--- src/rtl/rt_block_writer_pkg.sv ---
// Shared constants for the real-time block writer: bus address offset,
// DAC quadlet flag positions and the replay state encoding.
package rt_block_writer_pkg;

    localparam logic [3:0] OFF_DAC_CTRL     = 4'h0;
    localparam int         RT_DAC_VALID_BIT = 31;
    localparam int         RT_AMP_EN_BIT    = 29;

    localparam logic [2:0] ST_IDLE      = 3'd0;
    localparam logic [2:0] ST_WSTART    = 3'd1;
    localparam logic [2:0] ST_WRITE     = 3'd2;
    localparam logic [2:0] ST_WRITE_GAP = 3'd3;
    localparam logic [2:0] ST_BLK_WEN   = 3'd4;
    localparam logic [2:0] ST_WQUAD_GAP = 3'd5;
    localparam logic [2:0] ST_WQUAD     = 3'd6;

    typedef enum logic [2:0] {
        S_IDLE      = ST_IDLE,
        S_WSTART    = ST_WSTART,
        S_WRITE     = ST_WRITE,
        S_WRITE_GAP = ST_WRITE_GAP,
        S_BLK_WEN   = ST_BLK_WEN,
        S_WQUAD_GAP = ST_WQUAD_GAP,
        S_WQUAD     = ST_WQUAD
    } state_t;

endpackage

--- src/rtl/rt_block_writer_chan_select.sv ---
// Channel sequencing for the block writer: flag reductions and first/next channel.
// With RT_SKIP_IDLE_CHAN_EN defined, channels without valid/amp-enable are skipped.
module rt_chan_select
    import rt_block_writer_pkg::*;
#(
    parameter int NUM_MOTORS = 4
) (
    input  logic [NUM_MOTORS-1:0] i_valid,
    input  logic [NUM_MOTORS-1:0] i_amp_en,
    input  logic [3:0]            i_cur,
    output logic                  o_any_valid,
    output logic                  o_any_active,
    output logic [3:0]            o_first,
    output logic                  o_first_ok,
    output logic [3:0]            o_next,
    output logic                  o_next_ok
);

    logic [NUM_MOTORS-1:0] w_active;
    logic [NUM_MOTORS-1:0] w_elig;

    assign w_active     = i_valid | i_amp_en;
    assign o_any_valid  = |i_valid;
    assign o_any_active = |w_active;

`ifdef RT_SKIP_IDLE_CHAN_EN
    assign w_elig = w_active;
`else
    assign w_elig = '1;
`endif

    // Descending scan so the lowest eligible index wins.
    always_comb begin
        o_first    = '0;
        o_first_ok = 1'b0;
        o_next     = '0;
        o_next_ok  = 1'b0;
        for (int i = NUM_MOTORS - 1; i >= 0; i--) begin
            if (w_elig[i]) begin
                o_first    = 4'(i);
                o_first_ok = 1'b1;
            end
            if (w_elig[i] && (4'(i) > i_cur)) begin
                o_next    = 4'(i);
                o_next_ok = 1'b1;
            end
        end
    end

endmodule

--- src/rtl/rt_block_writer.sv ---
// Stores the real-time write block and replays it onto the board-write bus.
// Define RT_SKIP_IDLE_CHAN_EN to skip channels with neither valid nor amp-enable set.
module rt_block_writer
    import rt_block_writer_pkg::*;
#(
    parameter int NUM_MOTORS   = 4,
    parameter int START_CYCLES = 4,
    parameter int GAP_CYCLES   = 3,
    parameter int CTRL_BITS    = 20
) (
    input  logic        clk,
    input  logic        reset,
    input  logic        rt_write_en,
    input  logic [3:0]  rt_write_addr,
    input  logic [31:0] rt_write_data,
    output logic        bw_write_en,
    output logic        bw_reg_wen,
    output logic        bw_block_wen,
    output logic        bw_block_wstart,
    output logic [7:0]  bw_reg_waddr,
    output logic [31:0] bw_reg_wdata,
    output logic        dac_update,
    output logic        busy,
    output logic [7:0]  overrun_cnt
);

    localparam int CNT_MAX = (START_CYCLES > GAP_CYCLES) ? START_CYCLES : GAP_CYCLES;
    localparam int CNT_W   = $clog2(CNT_MAX + 1);

    state_t                r_state, w_next;
    logic [CNT_W-1:0]      r_cnt;
    logic [3:0]            r_chan, w_chan_next;
    logic [31:0]           r_dac [NUM_MOTORS];
    logic [CTRL_BITS-1:0]  r_ctrl;
    logic                  r_dac_update;
    logic [7:0]            r_overrun;

    logic [NUM_MOTORS-1:0] w_valid, w_amp;
    logic                  w_any_valid, w_any_active, w_first_ok, w_next_ok;
    logic [3:0]            w_first, w_next_chan;
    logic [31:0]           w_cur_data;
    logic                  w_busy, w_trigger;

    always_comb begin
        w_valid    = '0;
        w_amp      = '0;
        w_cur_data = '0;
        for (int i = 0; i < NUM_MOTORS; i++) begin
            w_valid[i] = r_dac[i][RT_DAC_VALID_BIT];
            w_amp[i]   = r_dac[i][RT_AMP_EN_BIT];
            if (r_chan == 4'(i)) w_cur_data = r_dac[i];
        end
    end

    rt_chan_select #(.NUM_MOTORS(NUM_MOTORS)) u_sel (
        .i_valid      (w_valid),
        .i_amp_en     (w_amp),
        .i_cur        (r_chan),
        .o_any_valid  (w_any_valid),
        .o_any_active (w_any_active),
        .o_first      (w_first),
        .o_first_ok   (w_first_ok),
        .o_next       (w_next_chan),
        .o_next_ok    (w_next_ok)
    );

    assign w_busy    = (r_state != S_IDLE);
    assign w_trigger = (r_state == S_IDLE) && rt_write_en && (rt_write_addr == 4'(NUM_MOTORS));

    always_comb begin
        w_next      = r_state;
        w_chan_next = r_chan;
        case (r_state)
            S_IDLE:
                if (w_trigger) w_next = w_any_active ? S_WSTART : S_WQUAD;
            S_WSTART:
                if (r_cnt == CNT_W'(START_CYCLES - 1)) begin
                    w_next      = w_first_ok ? S_WRITE : S_BLK_WEN;
                    w_chan_next = w_first;
                end
            S_WRITE:
                w_next = S_WRITE_GAP;
            S_WRITE_GAP:
                if (r_cnt == CNT_W'(GAP_CYCLES - 1)) begin
                    w_next      = w_next_ok ? S_WRITE : S_BLK_WEN;
                    w_chan_next = w_next_ok ? w_next_chan : r_chan;
                end
            S_BLK_WEN:
                if (r_cnt == CNT_W'(GAP_CYCLES)) w_next = (r_ctrl != '0) ? S_WQUAD_GAP : S_IDLE;
            S_WQUAD_GAP:
                if (r_cnt == CNT_W'(GAP_CYCLES - 1)) w_next = S_WQUAD;
            S_WQUAD:
                w_next = S_IDLE;
            default:
                w_next = S_IDLE;
        endcase
    end

    always_comb begin
        busy            = w_busy;
        bw_write_en     = w_busy;
        bw_block_wstart = (r_state == S_WSTART);
        bw_reg_wen      = (r_state == S_WRITE) || (r_state == S_WQUAD);
        bw_block_wen    = ((r_state == S_BLK_WEN) && (r_cnt == CNT_W'(GAP_CYCLES)))
                          || (r_state == S_WQUAD);
        bw_reg_waddr    = '0;
        bw_reg_wdata    = '0;
        if (r_state == S_WRITE) begin
            bw_reg_waddr = {r_chan + 4'd1, OFF_DAC_CTRL};
            bw_reg_wdata = w_cur_data;
        end else if (r_state == S_WQUAD) begin
            bw_reg_wdata = 32'(r_ctrl);
        end
        dac_update  = r_dac_update;
        overrun_cnt = r_overrun;
    end

    always_ff @(posedge clk) begin
        if (reset) begin
            r_state      <= S_IDLE;
            r_cnt        <= '0;
            r_chan       <= '0;
            r_ctrl       <= '0;
            r_dac_update <= 1'b0;
            r_overrun    <= '0;
            for (int i = 0; i < NUM_MOTORS; i++) r_dac[i] <= '0;
        end else begin
            r_state <= w_next;
            r_chan  <= w_chan_next;
            r_cnt   <= (w_next != r_state) ? '0 : r_cnt + CNT_W'(1);

            if ((r_state == S_IDLE) && rt_write_en) begin
                for (int i = 0; i < NUM_MOTORS; i++)
                    if (rt_write_addr == 4'(i)) r_dac[i] <= rt_write_data;
                if (w_trigger) r_ctrl <= rt_write_data[CTRL_BITS-1:0];
            end

            if (w_busy && rt_write_en && (r_overrun != 8'hFF)) r_overrun <= r_overrun + 8'd1;

            // Flags of the channel just written drop as it enters its gap.
            if (r_state == S_WRITE) begin
                for (int i = 0; i < NUM_MOTORS; i++) begin
                    if (r_chan == 4'(i)) begin
                        r_dac[i][RT_DAC_VALID_BIT] <= 1'b0;
                        r_dac[i][RT_AMP_EN_BIT]    <= 1'b0;
                    end
                end
            end

            if (r_state == S_WQUAD) r_ctrl <= '0;

            if ((r_state == S_IDLE) && (w_next == S_WSTART)) r_dac_update <= w_any_valid;
            else if (w_next == S_IDLE)                      r_dac_update <= 1'b0;
        end
    end

endmodule
--- config.mk ---
export PLATFORM = ihp-sg13g2
export DESIGN_NAME = rt_block_writer
export DESIGN_NICKNAME = d
export VERILOG_FILES = /design/src/rtl/rt_block_writer_pkg.sv /design/src/rtl/rt_block_writer_chan_select.sv /design/src/rtl/rt_block_writer.sv
export SDC_FILE = /design/constraint.sdc
export NUM_CORES = 1
export LEC_CHECK = 0
export BUFFER_PORTS_ARGS = -buffer_cell sg13g2_buf_2
export CAP_MARGIN = 10
export CORE_MARGIN = 20
export CORE_UTILIZATION = 30
export CTS_BUF_LIST = sg13g2_buf_8
export CTS_CLUSTER_SIZE = 4
export DETAILED_ROUTE_END_ITERATION = 10
export PLACE_DENSITY_LB_ADDON = 0.1
export SYNTH_ARGS = -nofsm -noshare
export SYNTH_HDL_FRONTEND = slang
export SYNTH_SLANG_ARGS = --single-unit
--- constraint.sdc ---
create_clock -name clk -period 2.85 [get_ports clk]
set_input_delay 0.1425 -clock clk [delete_from_list [all_inputs] [get_ports clk]]
set_output_delay 0.1425 -clock clk [all_outputs]
set_load 0.01 [all_outputs]
# Word level (Yosys, flattened, before mapping)
# Memories as Yosys holds them, arrays and structs flattened.
# Index checks and enable logic that the tools add are counted.
[classes]
n_eq_ne = 21
bitwise_logic = 13
order_cmp = 3
n_reduce_logical = 22
n_addsub = 3
muxes = 74
[op_table]
columns = ["cell", "count"]
rows = [
  ["32-bit 2-to-1 mux", 9],
  ["1-bit 2-to-1 mux", 47],
  ["3-bit 2-to-1 mux", 8],
  ["20-bit 2-to-1 mux", 1],
  ["20-bit nonzero test", 1],
  ["3-bit case mux with 6 select lines", 1],
  ["4-bit by 2-bit equality test with 1-bit output, second input constant", 4],
  ["3-bit by 2-bit equality test with 1-bit output, second input constant", 4],
  ["4-bit 2-to-1 mux", 3],
  ["1-bit bitwise OR", 12],
  ["3-bit equality test, second input constant", 3],
  ["8-bit by 1-bit adder with 8-bit output, second input constant", 1],
  ["4-bit by 1-bit equality test with 1-bit output, second input constant", 2],
  ["2-bit by 4-bit greater-than comparator with 1-bit output, first input constant", 2],
  ["4-bit zero test", 2],
  ["8-bit 2-to-1 mux", 1],
  ["8-bit inequality test, second input constant", 1],
  ["4-bit case mux with 2 select lines", 1],
  ["4-bit OR reduction", 2],
  ["3-bit by 1-bit equality test with 1-bit output, second input constant", 2],
  ["1-bit logical AND", 6],
  ["3-bit zero test", 2],
  ["2-bit 2-to-1 mux", 3],
  ["4-bit by 1-bit adder with 4-bit output, second input constant", 1],
  ["13 further kinds", 17],
]
[totals]
regBits = 39
n_memories = 1
out_inout_bits = 54
wordCells = 143
mem_bits_rw = 128
inputBits = 39
[mem_list]
columns = ["memory", "words", "word_bits", "read_ports", "rd_clocked_by_memory_dff", "wr", "line", "rtl"]
rows = [
  ["r_dac", 4, 32, 4, 0, 4, "rt_block_writer.sv:33", "logic [31:0] r_dac [NUM_MOTORS];"],
]

# Longest topological paths before layout
# Gate-level depths: netlist of run 1.
[depth]
ltp_word = 10
ltp_mapped = 11
depth_no_buf = 7

# Cells and area by module
# From an unflattened synthesis of run 1, not the netlist that was laid out.
[hier_totals]
hier_cells = 973
hier_area_um2 = 15255.9
[modules_own_cells]
columns = ["mod", "seq_area_each_um2", "cells_per_inst", "n_inst", "area_each_um2"]
rows = [
  ["rt_block_writer", 8181.1, 956, 1, 15108.9],
  ["rt_chan_select", 0.0, 17, 1, 147.0],
]

# Worst setup path after synthesis of run 1
# Ideal clock, no wire load.
[synth_timing]
kind = "register -> register"
startpoint = "reg r_state[0]"
endpoint = "mem r_dac[0][0]"
path_stages_with_launch = 10
n_path_buf = 3
period_less_slack_ps = 1317
arrival_time_ps = 1200
setup_ps = 116
setup_slack_ps = 1533
required_time_ps = 2734
cell_sequence = "dfrbpq_1 buf_8 or2_1 buf_2 nor2_2 inv_4 or4_1 nor3_2 buf_8 a21o_1"
[synth_rtl]
columns = ["item", "line", "rtl"]
rows = [
  ["from (decl)", "rt_block_writer.sv:30", "state_t r_state, w_next;"],
  ["from (signal assigned)", "rt_block_writer.sv:128", "r_state <= w_next;"],
  ["to (decl)", "rt_block_writer.sv:33", ""],
]

# Worst setup path after layout of run 1
[layout_timing]
startpoint = "reg r_chan[0]"
endpoint = "out bw_reg_wdata[27]"
[layout_between]
elab_chain_cells = 6
elab_cells_between_ends = 9
cone_classes = "3 x eq/ne; 5 x mux; 1 x reduce/logical"
[layout_lines]
columns = ["item", "line", "rtl"]
rows = [
  ["from (decl)", "rt_block_writer.sv:32", "logic [3:0] r_chan, w_chan_next;"],
  ["from (signal assigned)", "rt_block_writer.sv:129", "r_chan <= w_chan_next;"],
  ["4-bit zero test", "rt_block_writer.sv:51", "if (r_chan == 4'(i)) w_cur_data = r_dac[i];"],
  ["32-bit 2-to-1 mux (3 in a row)", "rt_block_writer.sv:51", ""],
  ["32-bit 2-to-1 mux *", "rt_block_writer.sv:51", ""],
  ["32-bit 2-to-1 mux *", "rt_block_writer.sv:108", "if (r_state == S_WRITE) begin"],
  ["to (decl)", "rt_block_writer.sv:21", "output logic [31:0] bw_reg_wdata,"],
]
# Every way passes the cells marked *; elsewhere a longest branch is shown, timed or not.

==> impl_results.md, run 1 <==
- Final net count: around 1200
- H-tree lvl count: 5
- P&R area growth vs syn: 18.77%
- DRT iter0 DRCs: 198
- Worst-Margin Slew: 496.6 ps
- Clock latency on the worst-skew pair: slightly above 300 ps
- Post-synth top cells: 165 x dfrbpq_1, 160 x nand2_1, 66 x nand2b_1, 66 x o21ai_1, 53 x and2_1
- Worst EP arrival: 1710 ps
- Initial antenna violation count: 0
- CTS Sinks: 165
- DP Wirelength: between 20 and 30 mm
- Finish-stage setup viols: 0
- Status: complete, but fails checks
- Vias in the first global route: between 7000 and 8000
- CP max stage delay: ~340 ps
- Crit-path most repeated cell: buf_1
- Drt drc: 0
- Final Max Tran Viols: 0
- Pins over their fanout limit: 1
- Synthesized flop and latch total: roughly 170
- 1st-pass router iterations: 4
- Pwr Density: 290.9 nW/um^2
- Critical path class: reg2out
- Top post-synthesis cells by area: dfrbpq_1 52%, mux4_1 7.8%, nand2_1 7.4%
- Max Fclk: between 0.5 and 0.6 GHz
- Clk root buf: buf_8
- Critical Path Stages: 5
- Max Cap Viol: 0
- Via/cell ratio: 5.532
- Cell family with most CP delay: buffers and inverters
- Share of layout cells above drive strength 1: 12.05%
- Core Rows: 59
- R2r startpoint: r_state[0]$_SDFF_PP0_
- Setup Buffers After CTS: 0
- CTS Buf Count: 49
- Setup ws final: 1000 ps
- Vias: 6611
- Die H: 268.1 microns
- CP startpoint: r_chan[0]$_SDFFE_PP0P_
- Largest net degree at the start of global routing: 17
- Routed WL per cell: 29.42 microns
- Core area: 50740 sq um
- First-pass GRT wire length: 52.61 mm
- Clock buffer depth: 3
- Initial Util: 30.77%
- Count leader, synth: dfrbpq_1
- Io pins: 93
- Total GRT Usage: 6.436%
- Reg-to-Reg End: r_dac[1][25]$_DFFE_PP_
- Leak pwr: 2079 nW
- Routability-driven placement congestion ratio: around 0.49
- Die X: 268.1 microns
- Worst Setup Start Kind: register
- Post-DRT Antenna Nets: 0
- Post-layout min period: approximately 1800 ps
- Final Util: 36.54%
- CP Capture Type: primary output
- Final wirelength: between 30 and 40 mm
- Yosys cell types: 35
- Final period utilization: 64.91%
- Fin. Hold Viols: 0
- WHS Path Cells: 3
- CP cell instances: buf_1, buf_1, mux4_1, and2_1, buf_2
- Synth Instances: around 880
- Antenna Cells: 0
- R2R depth: 9
- CTS tree: built
- Final setup TNS: 0 ps
- Syn Area/Cell: 17.80 sq um
- Synth top area share: between 50% and 60%
- Clock Pin Slew Worst Setup and Hold Paths: around 30 ps
- CP max-delay cell: dfrbpq_1
- Clock skew: 5.695 ps
- Sequential fraction of the synthesis area: 51.78%
- Max FO, Critical Path: 8
- CP endpoint: bw_reg_wdata[27]
- Synth warnings: 1
- Failing checks: fanout limit
- Worst slack, placed: 1114 ps
- Required time of the worst setup path: about 2700 ps
- # Taps: 0
- GRT overflow: 0
- Synth area leader: dfrbpq_1
- R2R setup slack: 1140 ps
- Hold WS: 27.14 ps
- Die ar.: 71890 sq um
- Port Buffers: 87
- Dominant synthesized flop cell: dfrbpq_1
- Rel. slew slack: 80.20%
- Maximum VDD drop: 8.574 mV
- Total power: 5.393 mW
- Cell Area, Synth: 15610 sq um
- CP bufs+invs: 3
- Hold Path Class: in2reg
- Unrepaired setup endpoints after global routing: no
[report_power, final]
part	internal, mW	switching, mW
Clock	1.26	0.732
Combinational	0.0705	0.131
Sequential	3.18	0.0151
[what timing repair did]
action / 4_1_cts / 5_1_grt
endpoints found under the hold margin: 1 / 0
hold buffers: 1 / 0
gates resized for setup: 0 / 0
[worst min-delay path by stage]
| stage | startpoint | to | slack (ps) |
|---|---|---|---|
| after CTS | rt_write_data[24] | r_dac[3][24]$_SDFFCE_PN0P_ | 0.7 |
| final | rt_write_data[20] | r_dac[3][20]$_SDFFCE_PN0P_ | 30 |
| after global placement | r_dac[2][27]$_DFFE_PP_ | r_dac[2][27]$_DFFE_PP_ | 290 |
| after floorplan | rt_write_data[0] | r_dac[2][0]$_DFFE_PP_ | 240 |
| after detailed placement | r_dac[2][12]$_DFFE_PP_ | r_dac[2][12]$_DFFE_PP_ | 290 |
| after global routing | rt_write_data[24] | r_dac[3][24]$_SDFFCE_PN0P_ | 4 |
[worst min-delay path: cells and delay by family]
| kind | cells | cell delay, ps |
|---|---|---|
| simple gates | 1 | 40 |
| buf+inv | 1 | 80 |
| compound gates | 1 | 40 |
[layout by cell type, fill, tap and decap left out, drive strengths merged, types with 12 or more instances in the layout]
cell type,netlist,final
mux4,32,32
a22oi,33,33
tiehi,1,165
and2,53,53
a21o,32,32
dfrbpq,165,165
a21oi,53,53
buf,76,220
nand2,160,160
inv,42,47
nand2b,66,66
o21ai,66,66
nor3,20,20
nor4,12,12
nor2,23,23
[logic make-up (layout without fill, tap and decap cells)]
family	after synthesis	in the layout	share of synthesized area, %
AO/OA/AOI/OAI	189	189	12.31
AND/OR/NAND/NOR	355	355	19.18
other	2	170	0.09299
flip-flops	165	165	51.78
multiplexers	38	38	8.508
buffers and inverters	118	268	7.195
XOR/XNOR	10	10	0.9299
[stage by stage]
stage	cell area [sq um]	std cells
floorplan	16830	1045
global placement	17340	1140
detailed placement	17340	1140
CTS	18540	1195
global route	18540	1195
finish	18540	1195
[flip-flops by register name, indices dropped and copies added (netlist names)]
register / cells
r_state: 3
r_ctrl: 20
r_cnt: 3
overrun_cnt: 8
r_chan: 2
dac_update: 1
r_dac: 128
[area by class of cell]
type	count	area [sq um]
Fill cell	3290	32200
Sequential cell	165	8083
Multi-Input combinational cell	592	6390
Timing Repair Buffer	172	1417
Tie cell	170	1234
Clock buffer	49	1156
Inverter	42	234.1
Clock inverter	5	27.22
[metal layers]
layer,share of wire [%],wire [microns],track usage (%)
Metal2,51,18040,14.62
Metal3,48,16870,11.42
Metal5,0,0,0
Metal4,0.70,246,0
Power figures use the tool's default switching activity.
==> inputs of run 2 (changes only) <==
- clock period: 2.85 -> 1.6 ns (I/O delays scaled with it)
==> impl_results.md, run 2 (same netlist as run 1, synthesis figures left out) <==
- Failing checks: fanout limit
- CTS Buf Count: 49 (unchanged)
- 1st-pass router iterations: 4 (unchanged)
- Status: complete, but fails checks
- Io pins: 93 (unchanged)
- Clock buffer depth: 3 (unchanged)
- Via/cell ratio: 5.471 (-1.1%)
- Final setup TNS: 0 ps (unchanged)
- Combinational Power Share: 4.4% (+0.7 points)
- Core area: 50740 sq um (unchanged)
- Largest Register: r_dac
- Worst EP arrival: 1400 ps (-310 ps)
- First-pass GRT wire length: 53.10 mm (+0.93%)
- Sw Pwr: 1.565 mW (+78%)
- # Taps: 0 (unchanged)
- GRT overflow: 0 (unchanged)
- CTS Sinks: 165 (unchanged)
- Vias: 6817 (+3.1%)
- Pwr Density: 497.1 nW/um^2 (+71%)
- CP max-delay cell: dfrbpq_1
- Max Fclk: 0.6750 GHz
- Clock skew: 9.304 ps (+3.609 ps)
- Max reg flops: 128 (unchanged)
- Maximum VDD drop: 13.13 mV (+53%)
- Rel. slew slack: 86.21% (+6.0 points)
- Worst-Margin Slew: 345.8 ps (-150.8 ps)
- Routability-driven placement congestion ratio: 0.4939 (+0.22%)
- P&R area growth vs syn: 24.44%
- Total GRT Usage: 6.443% (+0.0066 points)
- GR Layer Usage Metal2: 15.15% (+0.53 points)
- DP Wirelength: 26.59 mm (-0.16%)
- Final net count: 1282 (+4.1%)
- CP max stage delay: 270 ps (-70 ps)
- Share of layout cells above drive strength 1: 14.29% (+2.2 points)
- Critical path class: reg2out
- CP Capture Type: primary output
- CP bufs+invs: 3 (unchanged)
- Fin. Hold Viols: 0 (unchanged)
- Clk root buf: buf_8
- Largest net degree at the start of global routing: 17 (unchanged)
- Leak pwr: 2041 nW (-1.8%)
- Final period utilization: 92.59%
- Required time of the worst setup path: 1520 ps (-1190 ps)
- Switch share: 16.20% (-0.090 points)
- GR Metal3 Demand/Resource: 11.02% (-0.39 points)
- Metal4 usage in global routing: 0% (unchanged)
- Top Usage Layer GRT: Metal2
- Post-DRT Antenna Nets: 0 (unchanged)
- Final wirelength: 34.90 mm (-0.73%)
- Initial antenna violation count: 0 (unchanged)
- Final Max Tran Viols: 0 (unchanged)
- Antenna Cells: 0 (unchanged)
- Hold WS: 144.6 ps (+117.5 ps)
- Clock latency on the worst-skew pair: 310 ps (about the same)
- Die H: 268.1 microns (unchanged)
- Worst Setup Start Kind: register
- Drt drc: 0 (unchanged)
- H-tree lvl count: 5 (unchanged)
- Pins over their fanout limit: 1 (unchanged)
- Max FO, Critical Path: 7 (-1)
- Cell family with most CP delay: buffers and inverters
- Clock Pin Slew Worst Setup and Hold Paths: 30 ps (about the same)
- Clk network pwr share: 36.7% (-0.3 points)
- Initial Util: 30.77% (unchanged)
- Seq pwr share: 58.9% (-0.3 points)
- Commonest non-fill, non-tap cell in the layout: tiehi
- CTS tree: built
- Max Cap Viol: 0 (unchanged)
- Unrepaired setup endpoints after global routing: no
- Core Rows: 59 (unchanged)
- Most frequent cells in the layout: 165 x tiehi, 164 x dfrbpq_1, 160 x nand2_1
- Footprint of the multi-input gates: 6396 sq um (about the same)
- CP cell instances: buf_4, buf_2, mux4_1, nand2_1, a21oi_1, buf_2
- Die ar.: 71890 sq um (unchanged)
- Reg area: 8085 sq um (about the same)
- Die X: 268.1 microns (unchanged)
- Port Buffers: 87 (unchanged)
- Vias in the first global route: 7389 (+3.3%)
- Filler cell count in the final layout: 3238 (-1.6%)
- DRT iter0 DRCs: 175 (-12%)
- Pint: 8.091 mW (+79%)
- Crit-path most repeated cell: buf_2
- Routed WL per cell: 28.01 microns (-4.8%)
- Post-layout min period: 1481 ps
- Hold Path Class: in2reg
- Finish-stage setup viols: 0 (unchanged)
-- run 2: changes by cell type in the layout (fill, tap and decap cells not counted), sizes merged --
cell / previous run / this run
buf: 220 / 239
dlygate4sd3: 1 / 33
-- run 2: metrics by stage --
stage                     instance area, sq um  instances  power, mW  worst slack, ps  util [%]
final                                    19430       1246      9.657            118.5     38.29
after global placement                   17670       1158      6.111            133.6     34.81
after floorplan                          16830       1045      5.959            283.1         -
after CTS                                19390       1245      9.719            13.26     38.21
after detailed placement                 17670       1158      6.107            79.59     34.81
after global routing                     19430       1246      9.960           0.5885     38.29
-- run 2: per-layer routing --
layer   share of wire [%]  wire length (microns)  up-vias
Metal5                  0                      0        -
Metal4               0.30                    103        0
Metal3                 47                  16270       22
Metal2                 53                  18530     3097
Metal1                  -                      -     3698
-- run 2: final timing paths --
check | depth (start not counted) | end | start | slack [ps]
worst max-delay path | 6 | bw_reg_wdata[2] | r_chan[0]$_SDFFE_PP0P_ | 120
worst min-delay path | 5 | r_ctrl[6]$_SDFFE_PP0P_ | rt_write_addr[1] | 140
worst max register to register | 9 | r_dac[3][24]$_SDFFCE_PN0P_ | r_state[1]$_SDFF_PP0_ | 130
worst min register to register | 2 | r_dac[3][5]$_SDFFCE_PN0P_ | r_dac[3][5]$_SDFFCE_PN0P_ | 300
-- run 2: power by group through the flow --
stage          Clock (mW)  Combinational, mW  Sequential [mW]
5_1_grt              3.80              0.472             5.69
3_3_place_gp            0              0.372             5.74
6_report             3.55              0.420             5.69
3_5_place_dp            0              0.369             5.74
4_1_cts              3.61              0.419             5.69
2_1_floorplan           0              0.232             5.73
-- run 2: final cells by class --
| class | count | area share [%] |
|---|---|---|
| timing repair buffer | 223 | 11.81 |
| tie | 170 | 6.351 |
| clock inverter | 5 | 0.1401 |
| clock buffer | 49 | 5.949 |
| multi-input combinational | 592 | 32.92 |
| sequential | 165 | 41.62 |
| inverter | 42 | 1.214 |
-- run 2: worst reg2reg max path: stages, from the launching register on --
cell	delay, ps
dfrbpq_1	180
or2_1	150
nor2_2	110
inv_4	70
nor4_1	200
and2_1	200
buf_8	120
buf_1	170
nand2_1	90
o21ai_1	50
-- run 2: what timing repair did --
item,CTS,global route
gates resized for setup,1,7
setup endpoints to repair,1,46
hold buffers,33,0
setup buffers,0,1
endpoints found under the hold margin,137,0
pin swaps,0,1
==> inputs of run 3 (changes only) <==
- BUFFER_PORTS_ARGS: -buffer_cell sg13g2_buf_2 -> unset
- DONT_BUFFER_PORTS: unset -> 1
==> impl_results.md, run 3 (same netlist as run 1, synthesis figures left out) <==
- Maximum VDD drop: 13.15 mV (+0.15%)
- Critical path class: reg2reg
- Die ar.: 71890 sq um (unchanged)
- Required time of the worst setup path: 1790 ps (+270 ps)
- Final wirelength: 36.56 mm (+4.7%)
- CP max stage delay: 240 ps (-30 ps)
- CP Capture Type: register
- Metal3 routed wirelength: 17.70 mm (+8.8%)
- DP Wirelength: 25.64 mm (-3.6%)
- Port Buffers: 0 (-100%)
- R2r startpoint: r_state[1]$_SDFF_PP0_
- Largest Register: r_dac
- Max Fclk: 0.6708 GHz (-0.63%)
- Die X: 268.1 microns (unchanged)
- CTS tree: built
- CTS Buf Count: 49 (unchanged)
- Pwr Density: 510.8 nW/um^2 (+2.7%)
- Filler cell count in the final layout: 3261 (+0.71%)
- Clock buffer depth: 3 (unchanged)
- 1st-pass router iterations: 4 (unchanged)
- CP bufs+invs: 4 (+1)
- Drt drc: 0 (unchanged)
- Max FO, Critical Path: 8 (+1)
- Clock skew: 7.389 ps (-1.915 ps)
- Share of layout cells above drive strength 1: 9.520% (-4.8 points)
- DRT iter0 DRCs: 229 (+31%)
- Most frequent cells in the layout: 165 x tiehi, 164 x dfrbpq_1, 160 x nand2_1
- Final net count: 1223 (-4.6%)
- P&R area growth vs syn: 21.14%
- # Taps: 0 (unchanged)
- Worst EP arrival: 1680 ps (+280 ps)
- Fin. Hold Viols: 0 (unchanged)
- Via/cell ratio: 5.683 (+3.9%)
- Clk root buf: buf_8
- Core area: 50740 sq um (unchanged)
- First-pass GRT wire length: 53.78 mm (+1.3%)
- Core Rows: 59 (unchanged)
- Clock latency on the worst-skew pair: 310 ps (about the same)
- DP Area: 16830 sq um (-4.7%)
- Cell family with most CP delay: simple AND/OR/NAND/NOR gates
- Vias in the first global route: 7105 (-3.8%)
- Status: complete, but fails checks
- Rel. slew slack: 86.32% (+0.12 points)
- CP startpoint: r_state[1]$_SDFF_PP0_
- Leak pwr: 2064 nW (+1.1%)
- Failing checks: fanout limit
- H-tree lvl count: 5 (unchanged)
- Largest net degree at the start of global routing: 36 (+19)
- CP max-delay cell: or4_1
- Total GRT Usage: 6.579% (+0.14 points)
- Die H: 268.1 microns (unchanged)
- Vias: 6746 (-1.0%)
- Final Max Tran Viols: 0 (unchanged)
- Max Cap Viol: 0 (unchanged)
- Hold_sp: rt_write_addr[0]
- Final period utilization: 93.18% (+0.58 points)
- Cell area after layout: 18910 sq um (-2.7%)
- Pins over their fanout limit: 1 (unchanged)
- CP cell instances: or2_1, nor2_2, inv_4, or4_1, nor3_2, buf_8, buf_1, a22oi_1, inv_1
- Initial antenna violation count: 0 (unchanged)
- Initial Util: 30.77% (unchanged)
- DP Cell Count: 1071 (-7.5%)
- Io pins: 93 (unchanged)
- Max reg flops: 128 (unchanged)
- WL Metal2: 18.61 mm (+0.44%)
- Hold Path Class: in2reg
- Post-DRT Antenna Nets: 0 (unchanged)
- Final Instance Count excl. Fillers: 1187 (-4.7%)
- Finish-stage setup viols: 0 (unchanged)
- Worst-Margin Slew: 342.9 ps (-2.898 ps)
- Antenna Cells: 0 (unchanged)
- CTS Sinks: 165 (unchanged)
- Worst Setup Start Kind: register
- Commonest non-fill, non-tap cell in the layout: tiehi
- GRT overflow: 0 (unchanged)
- Post-layout min period: 1491 ps (+9.357 ps)
- Routed WL per cell: 30.80 microns (+10%)
- Clock Pin Slew Worst Setup and Hold Paths: 30 ps (about the same)
- Metal4 wire len: 240 microns (+130%)
- Routability-driven placement congestion ratio: 0.4900 (-0.79%)
## run 3: power breakdown
| part | switching (mW) | total [mW] | internal (mW) |
|---|---|---|---|
| clock | 1.32 | 3.57 | 2.25 |
| combinational | 0.237 | 0.398 | 0.161 |
| sequential | 0.0276 | 5.69 | 5.66 |
| total | 1.58 | 9.66 | 8.07 |
## run 3: worst paths after layout
kind | endpoint | slack (ps) | cells after the start
setup / recovery | r_dac[1][10]$_DFFE_PP_ | 110 | 9
setup reg to reg | r_dac[1][10]$_DFFE_PP_ | 110 | 9
hold / removal | r_dac[0][30]$_DFFE_PP_ | 30 | 3
hold reg to reg | r_dac[2][24]$_DFFE_PP_ | 300 | 2
## run 3: layout make-up
| cell class | count | area [sq um] | area share [%] |
|---|---|---|---|
| flip-flops and latches | 165 | 8085 | 42.75 |
| multi-input cells | 592 | 6408 | 33.89 |
| repair buffers | 164 | 1767 | 9.345 |
| tie cells | 170 | 1234 | 6.524 |
| clock buffers | 49 | 1156 | 6.111 |
| inverters | 42 | 234.1 | 1.238 |
| clock inverters | 5 | 27.22 | 0.1439 |
## run 3: timing repair
item | CTS | global route
setup buffers | 4 | 8
hold endpoints to repair | 161 | 0
resized for setup | 0 | 13
endpoints found under the setup margin | 15 | 125
hold buffers | 37 | 0
pin swaps | 0 | 4
## run 3: layer usage
metal   share of wire (%)  GRT usage, %
Metal5                  0             0
Metal3                 48         11.80
Metal2                 51         14.77
Metal4               0.66             0
## run 3: worst register-to-register path: cells and delay by family (launching register included)
family	cells	stage delay, ps
compound gates	1	100
simple gates	4	650
buf+inv	4	410
flops	1	190
## run 3: per-stage QoR
stage / hold slack [ps] / setup TNS, ps / util (%) / worst slack [ps] / power, mW
floorplan: 175.6 / 0 / - / 283.1 / 5.959
global placement: 178.9 / 0 / 33.18 / 40.78 / 6.004
detailed placement: 176.2 / 0 / 33.18 / 19.39 / 6.003
CTS: 3.711 / 0 / 36.77 / 2.642 / 9.719
global route: 4.267 / -1.907 / 37.27 / -1.891 / 9.966
finish: 25.18 / 0 / 37.27 / 109.2 / 9.659
